The PDK used here is IHP SG13G2 with a modified .lib file: the timing, capacitance and power values were changed, while the .lef, .gds and wire RC files are unchanged. All results below are for the modified .lib, and differ from what the original PDK gives.

===== src/rtl/uart_rx_fifo.sv =====
// rtl/uart_rx_fifo.sv - oversampling UART receiver with 3-sample majority vote and show-ahead RX word FIFO
//  Ports: clk, rst (async active-low); rx serial input (idle high); pen/peven frame parity setup;
//  rd_en pops the head word; ovr_clr clears the sticky overrun; dout/perr/ferr show the head entry;
//  dout_valid = FIFO not empty; brk pulses on a break push; overrun sticky; busy = frame in progress.
module uart_rx_fifo #(
    parameter int CLK_FREQ_HZ = 100000000,
    parameter int BAUDRATE    = 9600,
    parameter int OVERSAMPLE  = 16,
    parameter int DATA_BITS   = 8,
    parameter int STOP_BITS   = 1,
    parameter int FIFO_DEPTH  = 4
) (
    input  logic                 clk,
    input  logic                 rst,
    input  logic                 rx,
    input  logic                 pen,
    input  logic                 peven,
    input  logic                 rd_en,
    input  logic                 ovr_clr,
    output logic [DATA_BITS-1:0] dout,
    output logic                 dout_valid,
    output logic                 perr,
    output logic                 ferr,
    output logic                 brk,
    output logic                 overrun,
    output logic                 busy
);
    localparam int BAUD_TICKS = BAUDRATE * OVERSAMPLE;
    localparam int DIV_RAW    = (CLK_FREQ_HZ + BAUD_TICKS / 2) / BAUD_TICKS;
    localparam int DIV        = (DIV_RAW < 1) ? 1 : DIV_RAW;
    localparam int TCW        = (DIV > 1) ? $clog2(DIV) : 1;
    localparam int SCW        = $clog2(OVERSAMPLE);
    localparam int BCW        = $clog2(DATA_BITS + 1);
    localparam int PW         = $clog2(FIFO_DEPTH);
    localparam int CW         = PW + 1;
    localparam int EW         = DATA_BITS + 2;

    typedef enum logic [2:0] {
        S_IDLE, S_START, S_DATA, S_PARITY, S_STOP, S_WAIT_HIGH
    } state_t;

    state_t state, state_n;

    logic [1:0]           sync;
    logic                 rx_s;
    logic [TCW-1:0]       tick_cnt;
    logic                 tick;
    logic [SCW-1:0]       sample_cnt;
    logic                 v0, v1, vote, decide, start_det;
    logic                 pen_l, peven_l;
    logic [DATA_BITS-1:0] shreg;
    logic [BCW-1:0]       bit_cnt;
    logic                 stop_cnt, last_stop;
    logic                 perr_int, ferr_int, par_bit, first_stop, first_vote;
    logic                 push_req, brk_q;
    logic [EW-1:0]        push_word;

    logic [EW-1:0]        mem [FIFO_DEPTH];
    logic [PW-1:0]        wr_ptr, rd_ptr;
    logic [CW-1:0]        count;
    logic                 full, pop, wr_ok;
    logic [EW-1:0]        head;

    // Two-flop synchroniser, preset to the idle level so reset never looks like a start bit.
    always_ff @(posedge clk or negedge rst) begin
        if (!rst) sync <= 2'b11;
        else      sync <= {sync[0], rx};
    end
    assign rx_s = sync[1];

    assign start_det = (state == S_IDLE) && !rx_s;

    // Tick and sample counters both restart on the start edge so the vote window is centred in each bit.
    assign tick = (tick_cnt == TCW'(DIV - 1));

    always_ff @(posedge clk or negedge rst) begin
        if (!rst) begin
            tick_cnt   <= '0;
            sample_cnt <= '0;
            v0         <= 1'b1;
            v1         <= 1'b1;
        end else if (start_det) begin
            tick_cnt   <= '0;
            sample_cnt <= '0;
        end else begin
            tick_cnt <= tick ? '0 : tick_cnt + TCW'(1);
            if (tick) begin
                sample_cnt <= (sample_cnt == SCW'(OVERSAMPLE - 1)) ? '0 : sample_cnt + SCW'(1);
                if (sample_cnt == SCW'(OVERSAMPLE / 2 - 1)) v0 <= rx_s;
                if (sample_cnt == SCW'(OVERSAMPLE / 2))     v1 <= rx_s;
            end
        end
    end

    // The third sample is the live synchronised value on the deciding tick.
    assign vote       = (v0 & v1) | (v0 & rx_s) | (v1 & rx_s);
    assign decide     = tick && (sample_cnt == SCW'(OVERSAMPLE / 2 + 1));
    assign last_stop  = (stop_cnt == 1'(STOP_BITS - 1));
    assign first_vote = (stop_cnt == 1'b0) ? vote : first_stop;

    always_ff @(posedge clk or negedge rst) begin
        if (!rst) state <= S_IDLE;
        else      state <= state_n;
    end

    always_comb begin
        state_n = state;
        case (state)
            S_IDLE:      if (!rx_s) state_n = S_START;
            S_START:     if (decide) state_n = vote ? S_IDLE : S_DATA;
            S_DATA:      if (decide && bit_cnt == BCW'(DATA_BITS - 1))
                             state_n = pen_l ? S_PARITY : S_STOP;
            S_PARITY:    if (decide) state_n = S_STOP;
            S_STOP:      if (decide && last_stop)
                             state_n = (ferr_int || !vote) ? S_WAIT_HIGH : S_IDLE;
            S_WAIT_HIGH: if (rx_s) state_n = S_IDLE;
            default:     state_n = S_IDLE;
        endcase
    end

    assign busy = (state == S_START) || (state == S_DATA) ||
                  (state == S_PARITY) || (state == S_STOP);

    // Frame datapath; the completed word is registered and pushed one clock after the last stop vote.
    always_ff @(posedge clk or negedge rst) begin
        if (!rst) begin
            pen_l      <= 1'b0;
            peven_l    <= 1'b0;
            shreg      <= '0;
            bit_cnt    <= '0;
            stop_cnt   <= 1'b0;
            perr_int   <= 1'b0;
            ferr_int   <= 1'b0;
            par_bit    <= 1'b0;
            first_stop <= 1'b1;
            push_req   <= 1'b0;
            push_word  <= '0;
            brk_q      <= 1'b0;
        end else begin
            push_req <= 1'b0;
            brk_q    <= 1'b0;
            if (start_det) begin
                pen_l      <= pen;
                peven_l    <= peven;
                bit_cnt    <= '0;
                stop_cnt   <= 1'b0;
                perr_int   <= 1'b0;
                ferr_int   <= 1'b0;
                par_bit    <= 1'b0;
                first_stop <= 1'b1;
            end else if (decide) begin
                case (state)
                    S_DATA: begin
                        shreg   <= {vote, shreg[DATA_BITS-1:1]};
                        bit_cnt <= bit_cnt + BCW'(1);
                    end
                    S_PARITY: begin
                        par_bit  <= vote;
                        perr_int <= (^shreg) ^ vote ^ ~peven_l;
                    end
                    S_STOP: begin
                        if (stop_cnt == 1'b0) first_stop <= vote;
                        if (!vote) ferr_int <= 1'b1;
                        stop_cnt <= stop_cnt + 1'b1;
                        if (last_stop) begin
                            push_req  <= 1'b1;
                            push_word <= {shreg, perr_int & pen_l, ferr_int | ~vote};
                            brk_q     <= (shreg == '0) && (!pen_l || !par_bit) && !first_vote;
                        end
                    end
                    default: ;
                endcase
            end
        end
    end

    assign brk = brk_q;

    // When full, a push is still accepted if the head is popped in the same cycle: wr_ptr equals
    // rd_ptr then, so the new word lands in the slot being vacated.
    assign full  = (count == CW'(FIFO_DEPTH));
    assign pop   = rd_en && dout_valid;
    assign wr_ok = push_req && (!full || pop);

    always_ff @(posedge clk) begin
        if (wr_ok) mem[wr_ptr] <= push_word;
    end

    always_ff @(posedge clk or negedge rst) begin
        if (!rst) begin
            wr_ptr  <= '0;
            rd_ptr  <= '0;
            count   <= '0;
            overrun <= 1'b0;
        end else begin
            if (wr_ok) wr_ptr <= wr_ptr + PW'(1);
            if (pop)   rd_ptr <= rd_ptr + PW'(1);
            if (wr_ok && !pop)      count <= count + CW'(1);
            else if (!wr_ok && pop) count <= count - CW'(1);
            if (push_req && full && !pop) overrun <= 1'b1;
            else if (ovr_clr)             overrun <= 1'b0;
        end
    end

    assign dout_valid = (count != '0);
    assign head       = mem[rd_ptr];
    assign dout       = dout_valid ? head[EW-1:2] : '0;
    assign perr       = dout_valid & head[1];
    assign ferr       = dout_valid & head[0];

endmodule


===== config.mk =====
export PLATFORM = ihp-sg13g2
export DESIGN_NAME = uart_rx_fifo
export DESIGN_NICKNAME = d
export VERILOG_FILES = /design/src/rtl/uart_rx_fifo.sv
export SDC_FILE = /design/constraint.sdc
export NUM_CORES = 1
export LEC_CHECK = 0
export BUFFER_PORTS_ARGS = -buffer_cell sg13g2_buf_2
export CAP_MARGIN = 20
export CORE_MARGIN = 20
export CORE_UTILIZATION = 36
export CTS_BUF_LIST = sg13g2_buf_16
export DETAILED_ROUTE_END_ITERATION = 8
export LIB_FILES = /design/modified/sg13g2_stdcell_typ_1p20V_25C.lib
export SLEW_MARGIN = 0
export SYNTH_ARGS = -nofsm -noshare
export SYNTH_HDL_FRONTEND = slang
export SYNTH_SLANG_ARGS = --single-unit

===== constraint.sdc =====
create_clock -name clk -period 1.05 [get_ports clk]
set_input_delay 0.21 -clock clk [delete_from_list [all_inputs] [get_ports clk]]
set_output_delay 0.21 -clock clk [all_outputs]
set_load 0.03 [all_outputs]

===== ihp-sg13g2_excerpts/config.mk =====
# Excerpt of ihp-sg13g2/config.mk
# The design's config.mk overrides what is set with ?=.
export DONT_USE_CELLS += \
sg13g2_lgcp_1 \
sg13g2_sighold \
sg13g2_slgcp_1 \
sg13g2_dfrbp_2
export CORE_MARGIN ?= 17.5
export PLACE_DENSITY ?= 0.65
export MIN_ROUTING_LAYER    ?= Metal2
export MAX_ROUTING_LAYER    ?= Metal5

===== ihp-sg13g2_excerpts/tech.lef =====
# Excerpt of ihp-sg13g2/lef/sg13g2_tech.lef
LAYER Metal2
  TYPE ROUTING ;
  DIRECTION VERTICAL ;
  PITCH 0.48 ;
  WIDTH 0.20 ;
END Metal2
LAYER Metal3
  TYPE ROUTING ;
  DIRECTION HORIZONTAL ;
  PITCH 0.42 ;
  WIDTH 0.20 ;
END Metal3
LAYER Metal4
  TYPE ROUTING ;
  DIRECTION VERTICAL ;
  PITCH 0.48 ;
  WIDTH 0.20 ;
END Metal4
LAYER Metal5
  TYPE ROUTING ;
  DIRECTION HORIZONTAL ;
  PITCH 0.42 ;
  WIDTH 0.20 ;
END Metal5
# Excerpt of ihp-sg13g2/lef/sg13g2_stdcell.lef
SITE CoreSite
  CLASS CORE ;
  SIZE 0.48 BY 3.78 ;
END CoreSite

===== ihp-sg13g2_excerpts/setRC.tcl =====
# Excerpt of ihp-sg13g2/setRC.tcl
# kohm/um and pF/um, for estimates until the routed wires are extracted.
set_layer_rc -layer Metal2 -resistance 2.53519E-03 -capacitance 1.69121E-04
set_layer_rc -layer Metal3 -resistance 1.54329E-03 -capacitance 1.82832E-04
set_layer_rc -layer Metal4 -resistance 6.31424E-04 -capacitance 1.66454E-04
set_layer_rc -layer Metal5 -resistance 6.84051E-04 -capacitance 8.57431E-05
set_wire_rc -signal -resistance 2.07259E-03 -capacitance 1.73072E-04
set_wire_rc -clock -resistance 2.48603E-03 -capacitance 1.44812E-04

===== ihp-sg13g2_excerpts/modified/cells.lib =====
/* Modified .lib (not the original IHP SG13G2 values) */
/* Excerpt of the modified library that the flow read. It holds, for a selection of cell families,
   the type with the most total area after synthesis of run 1. Some cells of the worst setup path
   after layout of run 1 are included. Some of that path's arcs have their delay table, with only
   the index points near the path's slews and loads. Further tables are examples, with their first
   few index points only. Everything else is left out. */
/* /design/modified/sg13g2_stdcell_typ_1p20V_25C.lib (modified) */
library (sg13g2_stdcell_typ_1p20V_25C) {
  delay_model : table_lookup;
  capacitive_load_unit (1,pf);
  leakage_power_unit : "1pW";
  time_unit : "1ns";
  voltage_unit : "1V";
  nom_voltage : 1.2;
  power_lut_template (POWER_7x7ds1) {
    variable_1 : input_transition_time;
    variable_2 : total_output_net_capacitance;
  }
  lu_table_template (TIMING_DELAY_7x7ds1) {
    variable_1 : input_net_transition;
    variable_2 : total_output_net_capacitance;
  }
  power_lut_template (passive_POWER_7x1ds1) {
    variable_1 : input_transition_time;
  }
  cell (sg13g2_a21oi_1) {
    area : 9.072;
    cell_leakage_power : 116.767;
    pin (Y) {
      direction : "output";
      function : "!((A1*A2)+B1)";
      timing () {
        related_pin : "A1";
        timing_sense : negative_unate;
        timing_type : combinational;
        cell_rise (TIMING_DELAY_7x7ds1) {
          index_1 ("0.0186, 0.0966, 0.174");
          index_2 ("0.001, 0.0234");
          values ( \
            "0.0361209, 0.137601", \
            "0.0559388, 0.162595", \
            "0.0667872, 0.183608" \
          );
        }
      }
    }
    pin (A1) {
      direction : "input";
      capacitance : 0.0030742;
    }
    pin (A2) {
      direction : "input";
      capacitance : 0.00311048;
    }
    pin (B1) {
      direction : "input";
      capacitance : 0.00293586;
    }
  }
  cell (sg13g2_and2_1) {
    area : 9.072;
    cell_leakage_power : 242.194;
    pin (X) {
      direction : "output";
      function : "(A*B)";
      timing () {
        related_pin : "A";
        timing_sense : positive_unate;
        timing_type : combinational;
        cell_fall (TIMING_DELAY_7x7ds1) {
          index_1 ("0.0186, 0.0966, 0.174");
          index_2 ("0.001, 0.0234");
          values ( \
            "0.0327007, 0.0651328", \
            "0.0521638, 0.0854044", \
            "0.0642947, 0.0984649" \
          );
        }
      }
    }
    pin (A) {
      direction : "input";
      capacitance : 0.00231373;
    }
    pin (B) {
      direction : "input";
      capacitance : 0.00230787;
    }
  }
  cell (sg13g2_buf_2) {
    area : 9.072;
    pin (X) {
      direction : "output";
      function : "A";
      timing () {
        related_pin : "A";
        timing_sense : positive_unate;
        timing_type : combinational;
        cell_fall (TIMING_DELAY_7x7ds1) {
          index_1 ("0.0186, 0.0966");
          index_2 ("0.001, 0.0468");
          values ( \
            "0.0457858, 0.091926", \
            "0.0729965, 0.120112" \
          );
        }
      }
    }
    pin (A) {
      direction : "input";
      capacitance : 0.00288119;
    }
  }
  cell (sg13g2_buf_4) {
    area : 14.5152;
    pin (X) {
      direction : "output";
      function : "A";
      timing () {
        related_pin : "A";
        timing_sense : positive_unate;
        timing_type : combinational;
        cell_fall (TIMING_DELAY_7x7ds1) {
          index_1 ("0.0186, 0.0966, 0.174");
          index_2 ("0.001, 0.0936, 0.156");
          values ( \
            "0.0468334, 0.0949845, 0.121544", \
            "0.0748838, 0.123791, 0.150469", \
            "0.0933937, 0.143866, 0.170519" \
          );
        }
      }
    }
    pin (A) {
      direction : "input";
      capacitance : 0.00407237;
    }
  }
  cell (sg13g2_buf_8) {
    area : 23.5872;
    cell_leakage_power : 768.886;
    pin (X) {
      direction : "output";
      function : "A";
    }
    pin (A) {
      direction : "input";
      capacitance : 0.00942236;
    }
  }
  cell (sg13g2_dfrbpq_1) {
    area : 48.9888;
    cell_leakage_power : 541.147;
    pin (Q) {
      direction : "output";
      function : "IQ";
    }
    pin (CLK) {
      direction : "input";
      capacitance : 0.0026312;
      internal_power () {
        rise_power (passive_POWER_7x1ds1) {
          index_1 ("0.0186, 0.0966, 0.174");
          values ( \
            "0.00684902, 0.00660951, 0.00662588" \
          );
        }
      }
    }
    pin (D) {
      direction : "input";
      capacitance : 0.00134864;
    }
    pin (RESET_B) {
      direction : "input";
      capacitance : 0.00483233;
    }
    ff (IQ,IQN) {
      clear : "RESET_B'";
      clocked_on : "CLK";
      next_state : "D";
    }
  }
  cell (sg13g2_dfrbpq_2) {
    area : 50.8032;
    pin (Q) {
      direction : "output";
      function : "IQ";
      timing () {
        related_pin : "CLK";
        timing_sense : non_unate;
        timing_type : rising_edge;
        cell_fall (TIMING_DELAY_7x7ds1) {
          index_1 ("0.0186, 0.0966, 0.174");
          index_2 ("0.001, 0.0468");
          values ( \
            "0.161792, 0.222294", \
            "0.198242, 0.258674", \
            "0.222797, 0.283224" \
          );
        }
      }
    }
    pin (CLK) {
      direction : "input";
      capacitance : 0.00264011;
    }
    pin (D) {
      direction : "input";
      capacitance : 0.00135212;
    }
    pin (RESET_B) {
      direction : "input";
      capacitance : 0.00487418;
    }
    ff (IQ,IQN) {
      clear : "RESET_B'";
      clocked_on : "CLK";
      next_state : "D";
    }
  }
  cell (sg13g2_inv_1) {
    area : 5.4432;
    cell_leakage_power : 54.1828;
    pin (Y) {
      direction : "output";
      function : "!(A)";
      timing () {
        related_pin : "A";
        timing_sense : negative_unate;
        timing_type : combinational;
        cell_rise (TIMING_DELAY_7x7ds1) {
          index_1 ("0.0186, 0.0966");
          index_2 ("0.001, 0.0234");
          values ( \
            "0.0201534, 0.083199", \
            "0.0390367, 0.124831" \
          );
        }
      }
    }
    pin (A) {
      direction : "input";
      capacitance : 0.00237998;
    }
  }
  cell (sg13g2_mux2_1) {
    area : 18.144;
    cell_leakage_power : 332.558;
    pin (X) {
      direction : "output";
      function : "(!S*A0)+(S*A1)";
      timing () {
        related_pin : "A0";
        timing_sense : positive_unate;
        timing_type : combinational;
        cell_rise (TIMING_DELAY_7x7ds1) {
          index_1 ("0.0186, 0.0966, 0.174");
          index_2 ("0.001, 0.0234");
          values ( \
            "0.0528785, 0.100146", \
            "0.0766482, 0.124138", \
            "0.0928234, 0.140911" \
          );
        }
      }
      internal_power () {
        related_pin : "S";
        rise_power (POWER_7x7ds1) {
          index_1 ("0.0186, 0.0966");
          index_2 ("0.001, 0.0234");
          values ( \
            "0.00916754, 0.00955194", \
            "0.00907528, 0.0094402" \
          );
        }
      }
    }
    pin (A0) {
      direction : "input";
      capacitance : 0.00233566;
    }
    pin (A1) {
      direction : "input";
      capacitance : 0.00242307;
    }
    pin (S) {
      direction : "input";
      capacitance : 0.00424226;
    }
  }
  cell (sg13g2_nand2_1) {
    area : 7.2576;
    cell_leakage_power : 80.4331;
    pin (Y) {
      direction : "output";
      function : "!(A*B)";
      timing () {
        related_pin : "A";
        timing_sense : negative_unate;
        timing_type : combinational;
        cell_rise (TIMING_DELAY_7x7ds1) {
          index_1 ("0.0186, 0.0966");
          index_2 ("0.001, 0.0234, 0.039");
          values ( \
            "0.0118134, 0.0451674, 0.0676499", \
            "0.0227269, 0.0673468, 0.0906313" \
          );
        }
      }
    }
    pin (A) {
      direction : "input";
      capacitance : 0.00274163;
    }
    pin (B) {
      direction : "input";
      capacitance : 0.00282921;
    }
  }
  cell (sg13g2_nor2_1) {
    area : 7.2576;
    cell_leakage_power : 116.093;
    pin (Y) {
      direction : "output";
      function : "!(A+B)";
      timing () {
        related_pin : "A";
        timing_sense : negative_unate;
        timing_type : combinational;
        cell_rise (TIMING_DELAY_7x7ds1) {
          index_1 ("0.0186, 0.0966");
          index_2 ("0.001, 0.0234, 0.039");
          values ( \
            "0.0251687, 0.10375, 0.157618", \
            "0.0393664, 0.122424, 0.176473" \
          );
        }
      }
    }
    pin (A) {
      direction : "input";
      capacitance : 0.00249336;
    }
    pin (B) {
      direction : "input";
      capacitance : 0.00239363;
    }
  }
  cell (sg13g2_o21ai_1) {
    area : 9.072;
    cell_leakage_power : 217.821;
    pin (Y) {
      direction : "output";
      function : "!((A1+A2)*B1)";
      timing () {
        related_pin : "A1";
        timing_sense : negative_unate;
        timing_type : combinational;
        cell_rise (TIMING_DELAY_7x7ds1) {
          index_1 ("0.0186, 0.0966");
          index_2 ("0.001, 0.0234");
          values ( \
            "0.0454522, 0.152066", \
            "0.0648368, 0.174102" \
          );
        }
      }
    }
    pin (A1) {
      direction : "input";
      capacitance : 0.00286582;
    }
    pin (A2) {
      direction : "input";
      capacitance : 0.00283951;
    }
    pin (B1) {
      direction : "input";
      capacitance : 0.00272819;
    }
  }
  cell (sg13g2_or3_1) {
    area : 12.7008;
    cell_leakage_power : 168.254;
    pin (X) {
      direction : "output";
      function : "(A+B+C)";
    }
    pin (A) {
      direction : "input";
      capacitance : 0.00238669;
    }
    pin (B) {
      direction : "input";
      capacitance : 0.00232542;
    }
    pin (C) {
      direction : "input";
      capacitance : 0.00221083;
    }
  }
  cell (sg13g2_or3_2) {
    area : 14.5152;
    pin (X) {
      direction : "output";
      function : "(A+B+C)";
      timing () {
        related_pin : "A";
        timing_sense : positive_unate;
        timing_type : combinational;
        cell_fall (TIMING_DELAY_7x7ds1) {
          index_1 ("0.0186, 0.0966");
          index_2 ("0.001, 0.0468, 0.078");
          values ( \
            "0.150397, 0.232043, 0.26887", \
            "0.174945, 0.257122, 0.293948" \
          );
        }
      }
    }
    pin (A) {
      direction : "input";
      capacitance : 0.00237883;
    }
    pin (B) {
      direction : "input";
      capacitance : 0.00231982;
    }
    pin (C) {
      direction : "input";
      capacitance : 0.00220497;
    }
  }
  cell (sg13g2_tiehi) {
    area : 7.2576;
    cell_leakage_power : 81.2925;
    pin (L_HI) {
      direction : "output";
      function : "1";
    }
  }
  cell (sg13g2_xnor2_1) {
    area : 14.5152;
    cell_leakage_power : 206.453;
    pin (Y) {
      direction : "output";
      function : "!(A^B)";
      timing () {
        related_pin : "A";
        timing_sense : non_unate;
        timing_type : combinational;
        cell_rise (TIMING_DELAY_7x7ds1) {
          index_1 ("0.0186, 0.0966, 0.174");
          index_2 ("0.001, 0.0234, 0.039");
          values ( \
            "0.0451488, 0.154724, 0.229368", \
            "0.0680084, 0.181424, 0.25637", \
            "0.0822092, 0.204485, 0.280078" \
          );
        }
      }
      internal_power () {
        related_pin : "B";
        rise_power (POWER_7x7ds1) {
          index_1 ("0.0186, 0.0966, 0.174");
          index_2 ("0.001, 0.0234, 0.039");
          values ( \
            "0.00715919, 0.00712944, 0.00696702", \
            "0.00685572, 0.00699761, 0.00696313", \
            "0.00686075, 0.00701015, 0.00696066" \
          );
        }
      }
    }
    pin (A) {
      direction : "input";
      capacitance : 0.00466609;
    }
    pin (B) {
      direction : "input";
      capacitance : 0.0042233;
    }
  }
}

Results with the modified .lib:
# Use of the excerpt's cells after synthesis of run 1
[synth_cells_by_type] cell="dfrbpq_1" count=99 area_um2=4849.9
[synth_cells_by_type] cell="mux2_1" count=61 area_um2=1106.8
[synth_cells_by_type] cell="xnor2_1" count=20 area_um2=290.3
[synth_cells_by_type] cell="nor2_1" count=26 area_um2=188.7
[synth_cells_by_type] cell="a21oi_1" count=17 area_um2=154.2
[synth_cells_by_type] cell="o21ai_1" count=16 area_um2=145.2
[synth_cells_by_type] cell="and2_1" count=13 area_um2=117.9
[synth_cells_by_type] cell="nand2_1" count=15 area_um2=108.9
[synth_cells_by_type] cell="buf_8" count=4 area_um2=94.3
[synth_cells_by_type] cell="buf_2" count=9 area_um2=81.6
[synth_cells_by_type] cell="or3_1" count=6 area_um2=76.2
[synth_cells_by_type] cell="inv_1" count=13 area_um2=70.8
[synth_cells_by_type] cell="buf_4" count=3 area_um2=43.5
[synth_cells_by_type] cell="tiehi" count=1 area_um2=7.3
[synth_cells_by_type] cell="types not in the excerpt (20)" count=99 area_um2=1320.8
[synth_cells_by_type] cell="total" count=402 area_um2=8656.4

# Cell delays on the worst setup path of the routed design of run 1
# With extracted wires. A load is pins plus wire; the timer also models wire resistance, so a delay can differ from the table's value at that load.
[layout_launch] path_type="register to output" launch_clock_arrival_ns=0.1597
[layout_path_arcs] cell="dfrbpq_2" pins="CLK -> Q" edge_in_out="rise -> fall" input_wire_delay_ns=0.0000 in_slew_ns=0.0182 fanout=8 output_load_pF=0.0318 arc_delay_ns=0.2018 out_arrival_ns=0.3615
[layout_path_arcs] cell="or3_2" pins="A -> X" edge_in_out="fall -> fall" input_wire_delay_ns=0.0006 in_slew_ns=0.0595 fanout=4 output_load_pF=0.0185 arc_delay_ns=0.1944 out_arrival_ns=0.5564
[layout_path_arcs] cell="buf_4" pins="A -> X" edge_in_out="fall -> fall" input_wire_delay_ns=0.0005 in_slew_ns=0.0571 fanout=8 output_load_pF=0.0384 arc_delay_ns=0.0796 out_arrival_ns=0.6365
[layout_path_arcs] cell="and2_1" pins="A -> X" edge_in_out="fall -> fall" input_wire_delay_ns=0.0016 in_slew_ns=0.0329 fanout=1 output_load_pF=0.0050 arc_delay_ns=0.0420 out_arrival_ns=0.6801
[layout_path_arcs] cell="buf_2" pins="A -> X" edge_in_out="fall -> fall" input_wire_delay_ns=0.0001 in_slew_ns=0.0151 fanout=1 output_load_pF=0.0348 arc_delay_ns=0.0781 out_arrival_ns=0.7583
[layout_capture] arrival_time_ns=0.7589 t_required_ns=0.8400 path_slack_ns=0.0811

Results with the modified .lib:
==> results.json, run 1 <==
{
  "status": "finished with violations",
  "violations": "max-fanout violations",
  "synth_seq_cells": 99,
  "avgSynthCellArea_um2": 21.5,
  "setup_slack_ns": 0.0811,
  "fmaxAchievable_mhz": 1030,
  "wire_per_inst_um": 25.2,
  "final-seq-area_mm2": 0.00485,
  "endpoint_kind": "output pin",
  "finalHoldViolCount": 0,
  "yosysMostFrequentCell": "dfrbpq_1",
  "ctsHoldBuffers": 0,
  "worst_setup_path_start_kind": "register",
  "finalPower_mw": 7.37,
  "start_util_pct": 37.0,
  "taps": 0,
  "finalMaxSlewViolations": 0,
  "final-instance-count-excl-fill": 501,
  "dp.cells": 469,
  "skew_ns": 0.00735,
  "firstDrtPassIters": 4,
  "num-fill-cells": 1348,
  "cts_tree": "built",
  "route.detailed.drc": 0,
  "slew_headroom_pct": 93.3,
  "timing.final.crit_share_pct": 92.3,
  "clk_latency_ns": 0.16,
  "root_buffer": "buf_16",
  "finalSetupTns_ns": 0,
  "io_pins": 21,
  "grt_pass1_vias": 3281,
  "multiInputGateArea_mm2": 0.00346,
  "finalSetupViolCount": 0,
  "power_leakage_nw": 1230,
  "die_x_um": 195,
  "synth_top_cell_area_share_pct": 56.0,
  "nNetsFinal": 497,
  "holdWs_ns": 0.146,
  "fin_util_pct": 42.8,
  "drive_gt1_share_pct": 11.4,
  "drt-initial-drc-count": 230,
  "portBuffers": 20,
  "fin_area_mm2": 0.00999,
  "htreeDepth": 4,
  "grt_usage_pct": 4.62,
  "fin_crit_ns": 0.969,
  "path_max_fanout": 8,
  "cts.path.max_buffers": 2,
  "grt_start_max_net_pins": 17,
  "clkSinkCount": 99,
  "die-height_um": 195,
  "worst_ep_required_time_ns": 0.84,
  "synthCells": 402,
  "place_area_mm2": 0.00913,
  "dieArea_mm2": 0.0381,
  "gp_congestion": 0.487,
  "yosysSeqAreaShare_pct": 56.0,
  "yosysTopAreaCell": "dfrbpq_1",
  "grt-ovfl-total": 0,
  "vdd_ir_drop_max_mv": 19.7,
  "yosys_warnings": 1,
  "diodes": 0,
  "synth_area_leaders": "dfrbpq_1 56%, mux2_1 13%, mux4_1 4.4%",
  "core_mm2": 0.0234,
  "synth_commonest_cells": "99 x dfrbpq_1, 61 x mux2_1, 26 x nor2_1",
  "ant_nets": 0,
  "num_vias": 3064,
  "cts_inserted_buffers": 17,
  "antenna_found_initial": 0,
  "min_path_type": "primary input to register",
  "arrival_ns": 0.76,
  "synth.cell_area_mm2": 0.00866,
  "grt_first_pass_wirelength_mm": 20.6,
  "layout-area-overhead-vs-synth_pct": 15.4,
  "ys.flop_type": "dfrbpq_1",
  "core.rowCount": 40,
  "drv_cap": 0,
  "drt-total-wl_mm": 12.6,
  "path_clk_slew_ns": 0.02,
  "viasPerCell": 6.12,
  "rsz0062_at_grt": "no",
  "power_density_mw_per_mm2": 738,
  "place_worst_setup_slack_ns": 0.103,
  "dp_hpwl_mm": 9.27,
  "worst_pin_slew_ns": 0.169,
  "ys_types": 34,
  "crit_type": "register to output pin",
  "drv_fanout": 1
}
cell families after synthesis:
group                  after synthesis  synth area share [%]
XOR/XNOR                            29                  4.86
AND/OR/NAND/NOR                    126                  13.4
other                                1                0.0838
AO/OA/AOI/OAI                       40                  4.51
flip-flops                          99                  56.0
buffers and inverters               36                  3.94
multiplexers                        71                  17.2
cell usage in the layout (no fill, tap or decap), types with 16 or more instances in the layout:
cell / n
buf_1: 20
o21ai_1: 16
mux2_1: 61
tiehi: 40
xnor2_1: 20
a21oi_1: 17
nor2_1: 26
dfrbpq_1: 97
buf_16: 17
inv_1: 26
buf_2: 29
power by group:
group	switching, mW	total [mW]	internal (mW)
Clock	1.14	3.49	2.35
Combinational	0.295	0.493	0.198
Sequential	0.0985	3.39	3.29
Total	1.54	7.37	5.84
routing by layer:
metal | vias up | wire length (um) | global-route usage [%]
Metal1 | 1638 | - | -
Metal2 | 1392 | 6870 | 11.5
Metal3 | 34 | 5600 | 7.47
Metal4 | 0 | 164 | 0
Metal5 | - | 0 | 0
worst paths after layout:
kind	start	endpoint	slack [ns]	depth (start not counted)
max	count[0]	dout[4]	0.08	4
min	rx	sync[0]	0.15	2
max reg2reg	count[0]	mem[2][6]	0.12	6
min reg2reg	sync[0]	sync[1]	0.19	0
max in group asynchronous	rst	rd_ptr[1]	0.50	3
min in group asynchronous	rst	pen_l	0.22	1
registers in the layout (all words and copies together), names as in the netlist, 2 cells and up:
register	cells
mem	40
push_word	10
tick_cnt	10
shreg	8
bit_cnt	4
sample_cnt	4
count	3
state	3
rd_ptr	2
sync	2
wr_ptr	2
final cells by class:
cell class | count | share of cell area (%)
Clock buffer | 17 | 7.72
Clock inverter | 13 | 0.708
Inverter | 13 | 0.708
Multi-Input combinational cell | 266 | 34.6
Sequential cell | 99 | 48.6
Tie cell | 40 | 2.91
Timing Repair Buffer | 53 | 4.76
critical path, stage by stage (launching register included):
cell	delay, ns
dfrbpq_2	0.20
or3_2	0.19
buf_4	0.08
and2_1	0.04
buf_2	0.08
what timing repair did:
action / 4_1_cts / 5_1_grt
setup buffers: 0 / 2
gates resized for setup: 2 / 1
pin swaps: 1 / 1
endpoints found under the setup margin: 8 / 8
Power figures use the tool's default switching activity.
==> inputs of run 2 (changes only) <==
--- a/config.mk
+++ b/config.mk
@@ -12,6 +12,8 @@
 export CTS_BUF_LIST = sg13g2_buf_16
 export DETAILED_ROUTE_END_ITERATION = 8
 export LIB_FILES = /design/modified/sg13g2_stdcell_typ_1p20V_25C.lib
+export MAX_ROUTING_LAYER = Metal4
+export PLACE_DENSITY = 0.57
 export SLEW_MARGIN = 0
 export SYNTH_ARGS = -nofsm -noshare
 export SYNTH_HDL_FRONTEND = slang
Results with the modified .lib:
==> results.json, run 2 (synthesis gave the netlist of run 1 again) <==
{
  "finalSetupViolCount": 0,
  "path_max_fanout": 8,
  "worst_setup_path_start_kind": "register",
  "power_leakage_nw": 1220,
  "finalMaxSlewViolations": 0,
  "finalHoldViolCount": 0,
  "drv_cap": 0,
  "critical_path_buf_inv_count": 2,
  "regMostFlops": "mem",
  "crit_top_cell": "buf_2",
  "finalSetupTns_ns": 0,
  "grt-ovfl-total": 0,
  "diodes": 0,
  "arrival_ns": 0.75,
  "dieArea_mm2": 0.0381,
  "io_pins": 21,
  "fin_util_pct": 43.0,
  "wl_metal2_mm": 6.83,
  "drt-total-wl_mm": 12.6,
  "fmaxAchievable_mhz": 1040,
  "drt-initial-drc-count": 152,
  "final_common_cell": "dfrbpq_1",
  "cts_inserted_buffers": 17,
  "dp_hpwl_mm": 9.45,
  "largest_reg_flops": 40,
  "path_clk_slew_ns": 0.02,
  "drv_fanout": 1,
  "num_vias": 3010,
  "worst_ep_required_time_ns": 0.84,
  "die-height_um": 195,
  "gp_congestion": 0.597,
  "clk_latency_ns": 0.16,
  "fin_crit_ns": 0.961,
  "layout-area-overhead-vs-synth_pct": 16.2,
  "viasPerCell": 5.96,
  "grt_pass1_vias": 3255,
  "htreeDepth": 4,
  "clkSinkCount": 99,
  "max_stage_delay_ns": 0.20,
  "critPathTopFamily": "simple AND/OR/NAND/NOR gates",
  "skew_ns": 0.00326,
  "start_util_pct": 37.0,
  "vdd_ir_drop_max_mv": 6.33,
  "grt_start_max_net_pins": 17,
  "root_buffer": "buf_16",
  "die_x_um": 195,
  "slew_headroom_pct": 93.1,
  "crit_type": "register to output pin",
  "power_density_mw_per_mm2": 732,
  "layout_common_cells": "96 x dfrbpq_1, 61 x mux2_1, 40 x tiehi, 29 x buf_1, 26 x inv_1",
  "route.detailed.drc": 0,
  "wire_per_inst_um": 25.0,
  "nNetsFinal": 501,
  "crit_chain": "or3_1 > buf_2 > and2_1 > buf_2",
  "largestRegisters": "mem: 40 flops, push_word: 10 flops, tick_cnt: 10 flops",
  "antenna_found_initial": 0,
  "num-fill-cells": 1378,
  "dr_wl_metal3_mm": 5.72,
  "drive_gt1_share_pct": 10.5,
  "portBuffers": 20,
  "ant_nets": 0,
  "cts_tree": "built",
  "endpoint_kind": "output pin",
  "worst_pin_slew_ns": 0.173,
  "metal4_length_um": 106,
  "grt_usage_pct": 6.43,
  "critPathSlowestCell": "dfrbpq_2",
  "rsz0062_at_grt": "no",
  "violations": "max-fanout violations",
  "core_mm2": 0.0234,
  "taps": 0,
  "timing.final.crit_share_pct": 91.5,
  "grt_first_pass_wirelength_mm": 20.5,
  "core.rowCount": 40,
  "firstDrtPassIters": 4,
  "min_path_type": "primary input to register",
  "status": "finished with violations",
  "cts.path.max_buffers": 2
}
## run 2: metal layers
| metal | track usage, % | vias up | share of wire (%) |
|---|---|---|---|
| Metal5 | - | - | 0 |
| Metal4 | 0 | 0 | 0.84 |
| Metal3 | 7.80 | 26 | 45 |
| Metal2 | 11.1 | 1324 | 54 |
| Metal1 | - | 1660 | - |
## run 2: through the flow
step           power [mW]  cells  hold WS (ns)  area, um^2  setup WS, ns
2_1_floorplan        3.77    441         0.178        8940         0.196
3_3_place_gp         3.88    474         0.179        9200        0.0799
3_5_place_dp         3.89    474         0.179        9200        0.0670
4_1_cts              7.43    505         0.117       10000        0.0314
5_1_grt              7.65    505         0.120       10100       0.00772
6_report             7.36    505         0.140       10100        0.0892
## run 2: path summary, 6_finish.rpt
| kind | startpoint | to | slack, ns | cells past startpoint |
|---|---|---|---|---|
| setup / recovery | count[0] | dout[3] | 0.09 | 4 |
| setup reg to reg | state[0] | push_word[6] | 0.13 | 5 |
| hold reg to reg | sync[0] | sync[1] | 0.18 | 0 |
| hold / removal | rx | sync[0] | 0.14 | 2 |
| max in group asynchronous | rst | sample_cnt[0] | 0.51 | 3 |
| min in group asynchronous | rst | sync[0] | 0.24 | 1 |
## run 2: cell type report
| class | count | area [um^2] | area share (%) |
|---|---|---|---|
| clock buffer | 17 | 771 | 7.67 |
| clock inverter | 13 | 70.8 | 0.704 |
| inverter | 13 | 70.8 | 0.704 |
| multi-input combinational | 266 | 3460 | 34.4 |
| sequential | 99 | 4860 | 48.3 |
| tie | 40 | 290 | 2.89 |
| timing repair buffer | 57 | 535 | 5.32 |
## run 2: report_power, final
group | internal (mW) | total (mW) | switching, mW
logic | 0.199 | 0.486 | 0.287
registers | 3.29 | 3.39 | 0.100
clock network | 2.35 | 3.49 | 1.14
## run 2: what timing repair did
| item | CTS | global route |
|---|---|---|
| pin swaps | 1 | 1 |
| hold buffers | 0 | 0 |
| gates resized for setup | 2 | 3 |
| setup buffers | 1 | 0 |
| endpoints found under the setup margin | 8 | 11 |
==> inputs of run 3 (changes only) <==
--- a/config.mk
+++ b/config.mk
@@ -11,6 +11,7 @@
 export CORE_UTILIZATION = 36
 export CTS_BUF_LIST = sg13g2_buf_16
 export DETAILED_ROUTE_END_ITERATION = 8
+export HOLD_SLACK_MARGIN = 0.15
 export LIB_FILES = /design/modified/sg13g2_stdcell_typ_1p20V_25C.lib
 export MAX_ROUTING_LAYER = Metal4
 export PLACE_DENSITY = 0.57
==> constraint.sdc (replaced) <==
create_clock -name clk -period 0.9 [get_ports clk]
set_input_delay 0.18 -clock clk [delete_from_list [all_inputs] [get_ports clk]]
set_output_delay 0.18 -clock clk [all_outputs]
set_load 0.03 [all_outputs]
Results with the modified .lib:
==> results.json, run 3 (synthesis gave the netlist of run 1 again) <==
{
  "status": "finished with violations",
  "violations": "max-fanout violations",
  "vdd_ir_drop_max_mv": 6.04,
  "layout_common_cells": "96 x dfrbpq_1, 61 x mux2_1, 40 x tiehi, 32 x buf_1, 26 x inv_1",
  "worstHoldStart": "pen",
  "grt_pass1_vias": 3402,
  "io_pins": 21,
  "die-height_um": 195,
  "largestRegisters": "mem: 40 flops, push_word: 10 flops, tick_cnt: 10 flops",
  "grt_first_pass_wirelength_mm": 21.1,
  "critical_path_buf_inv_count": 2,
  "metal4_length_um": 84,
  "timing.final.crit_share_pct": 98.6,
  "root_buffer": "buf_16",
  "taps": 0,
  "fin_util_pct": 44.3,
  "drt-initial-drc-count": 116,
  "firstDrtPassIters": 4,
  "worst_setup_path_start_kind": "register",
  "power_density_mw_per_mm2": 839,
  "min_path_type": "primary input to register",
  "ant_nets": 0,
  "num_vias": 3123,
  "clkSinkCount": 99,
  "grt_usage_pct": 6.60,
  "crit_chain": "buf_8 > mux4_1 > and2_1 > buf_4",
  "num-fill-cells": 1362,
  "path_max_fanout": 8,
  "critPathTopFamily": "flip-flops",
  "rsz0062_at_grt": "yes",
  "layout-area-overhead-vs-synth_pct": 19.5,
  "route.detailed.drc": 0,
  "cts_inserted_buffers": 17,
  "finalPower_mw": 8.67,
  "skew_ns": 0.00740,
  "nNetsFinal": 520,
  "endpoint_kind": "output pin",
  "drv_fanout": 1,
  "crit_start": "rd_ptr[0]",
  "finalSetupTns_ns": 0,
  "arrival_ns": 0.71,
  "cts_tree": "built",
  "slew_headroom_pct": 93.9,
  "power_leakage_nw": 1200,
  "max_stage_delay_ns": 0.20,
  "htreeDepth": 4,
  "diodes": 0,
  "finalHoldViolCount": 0,
  "dieArea_mm2": 0.0381,
  "finalMaxSlewViolations": 0,
  "antenna_found_initial": 0,
  "regMostFlops": "mem",
  "grt-ovfl-total": 0,
  "core_mm2": 0.0234,
  "drive_gt1_share_pct": 13.2,
  "viasPerCell": 5.96,
  "wl_metal2_mm": 7.02,
  "worst_pin_slew_ns": 0.154,
  "clk_latency_ns": 0.16,
  "cts.path.max_buffers": 2,
  "fmaxAchievable_mhz": 1130,
  "critPathSlowestCell": "dfrbpq_2",
  "drv_cap": 0,
  "portBuffers": 20,
  "final_common_cell": "dfrbpq_1",
  "crit_type": "register to output pin",
  "dp_hpwl_mm": 9.66,
  "core.rowCount": 40,
  "wire_per_inst_um": 24.9,
  "grt_start_max_net_pins": 17,
  "finalSetupViolCount": 0,
  "path_clk_slew_ns": 0.02,
  "drt-total-wl_mm": 13.0,
  "largest_reg_flops": 40,
  "dr_wl_metal3_mm": 5.92,
  "die_x_um": 195,
  "start_util_pct": 37.0,
  "fin_crit_ns": 0.888,
  "worst_ep_required_time_ns": 0.72,
  "gp_congestion": 0.597,
  "regToRegStartpoint": "tick_cnt[5]"
}
[run 3: cell types whose count changed in the layout (fill, tap and decap cells not counted)]
cell           before  now
buf_4               1   11
buf_8               2    6
buf_1              29   32
dlygate4sd3_1       0    3
nor3_1             10    7
nor3_2              2    5
buf_16             18   17
[run 3: what timing repair did]
| item | in CTS | in global routing |
|---|---|---|
| pin swaps | 0 | 2 |
| setup buffers | 1 | 1 |
| endpoints found under the hold margin | 3 | 0 |
| hold buffers | 3 | 0 |
| endpoints found under the setup margin | 10 | 20 |
| gates resized for setup | 17 | 10 |
[run 3: worst paths after layout]
check	to	slack, ns	cells after the start
setup / recovery	dout[3]	0.01	4
hold / removal	pen_l	0.16	2
setup reg to reg	bit_cnt[2]	0.07	6
hold reg to reg	sync[1]	0.18	0
max in group asynchronous	push_word[8]	0.43	3
min in group asynchronous	sync[0]	0.21	1
[run 3: power breakdown]
group | total [mW] | switching [mW] | internal (mW)
clock | 4.08 | 1.34 | 2.74
combinational | 0.662 | 0.383 | 0.280
sequential | 3.93 | 0.0897 | 3.84
total | 8.67 | 1.81 | 6.86
[run 3: cell type report]
type | count | area (um^2) | share of cell area, %
multi-input combinational | 266 | 3480 | 33.7
inverter | 13 | 70.8 | 0.684
clock buffer | 17 | 771 | 7.46
timing repair buffer | 76 | 800 | 7.74
tie | 40 | 290 | 2.81
clock inverter | 13 | 70.8 | 0.684
sequential | 99 | 4860 | 46.9
[run 3: metal layers]
layer   GRT usage (%)  vias up  share of wire, %
Metal1              -     1683                 -
Metal2           11.2     1414                54
Metal3           8.12       26                45
Metal4         0.0116        0              0.64
Metal5              -        -                 0
[run 3: per-stage QoR]
step,area [um^2],std cells,setup WS [ns],hold slack (ns)
final,10300,524,0.0124,0.164
after global routing,10300,524,-0.0378,0.156
after CTS,10300,523,-0.0119,0.154
after detailed placement,9300,489,0.0329,0.178
after global placement,9300,489,0.0279,0.178
after floorplan,8940,441,0.0465,0.178
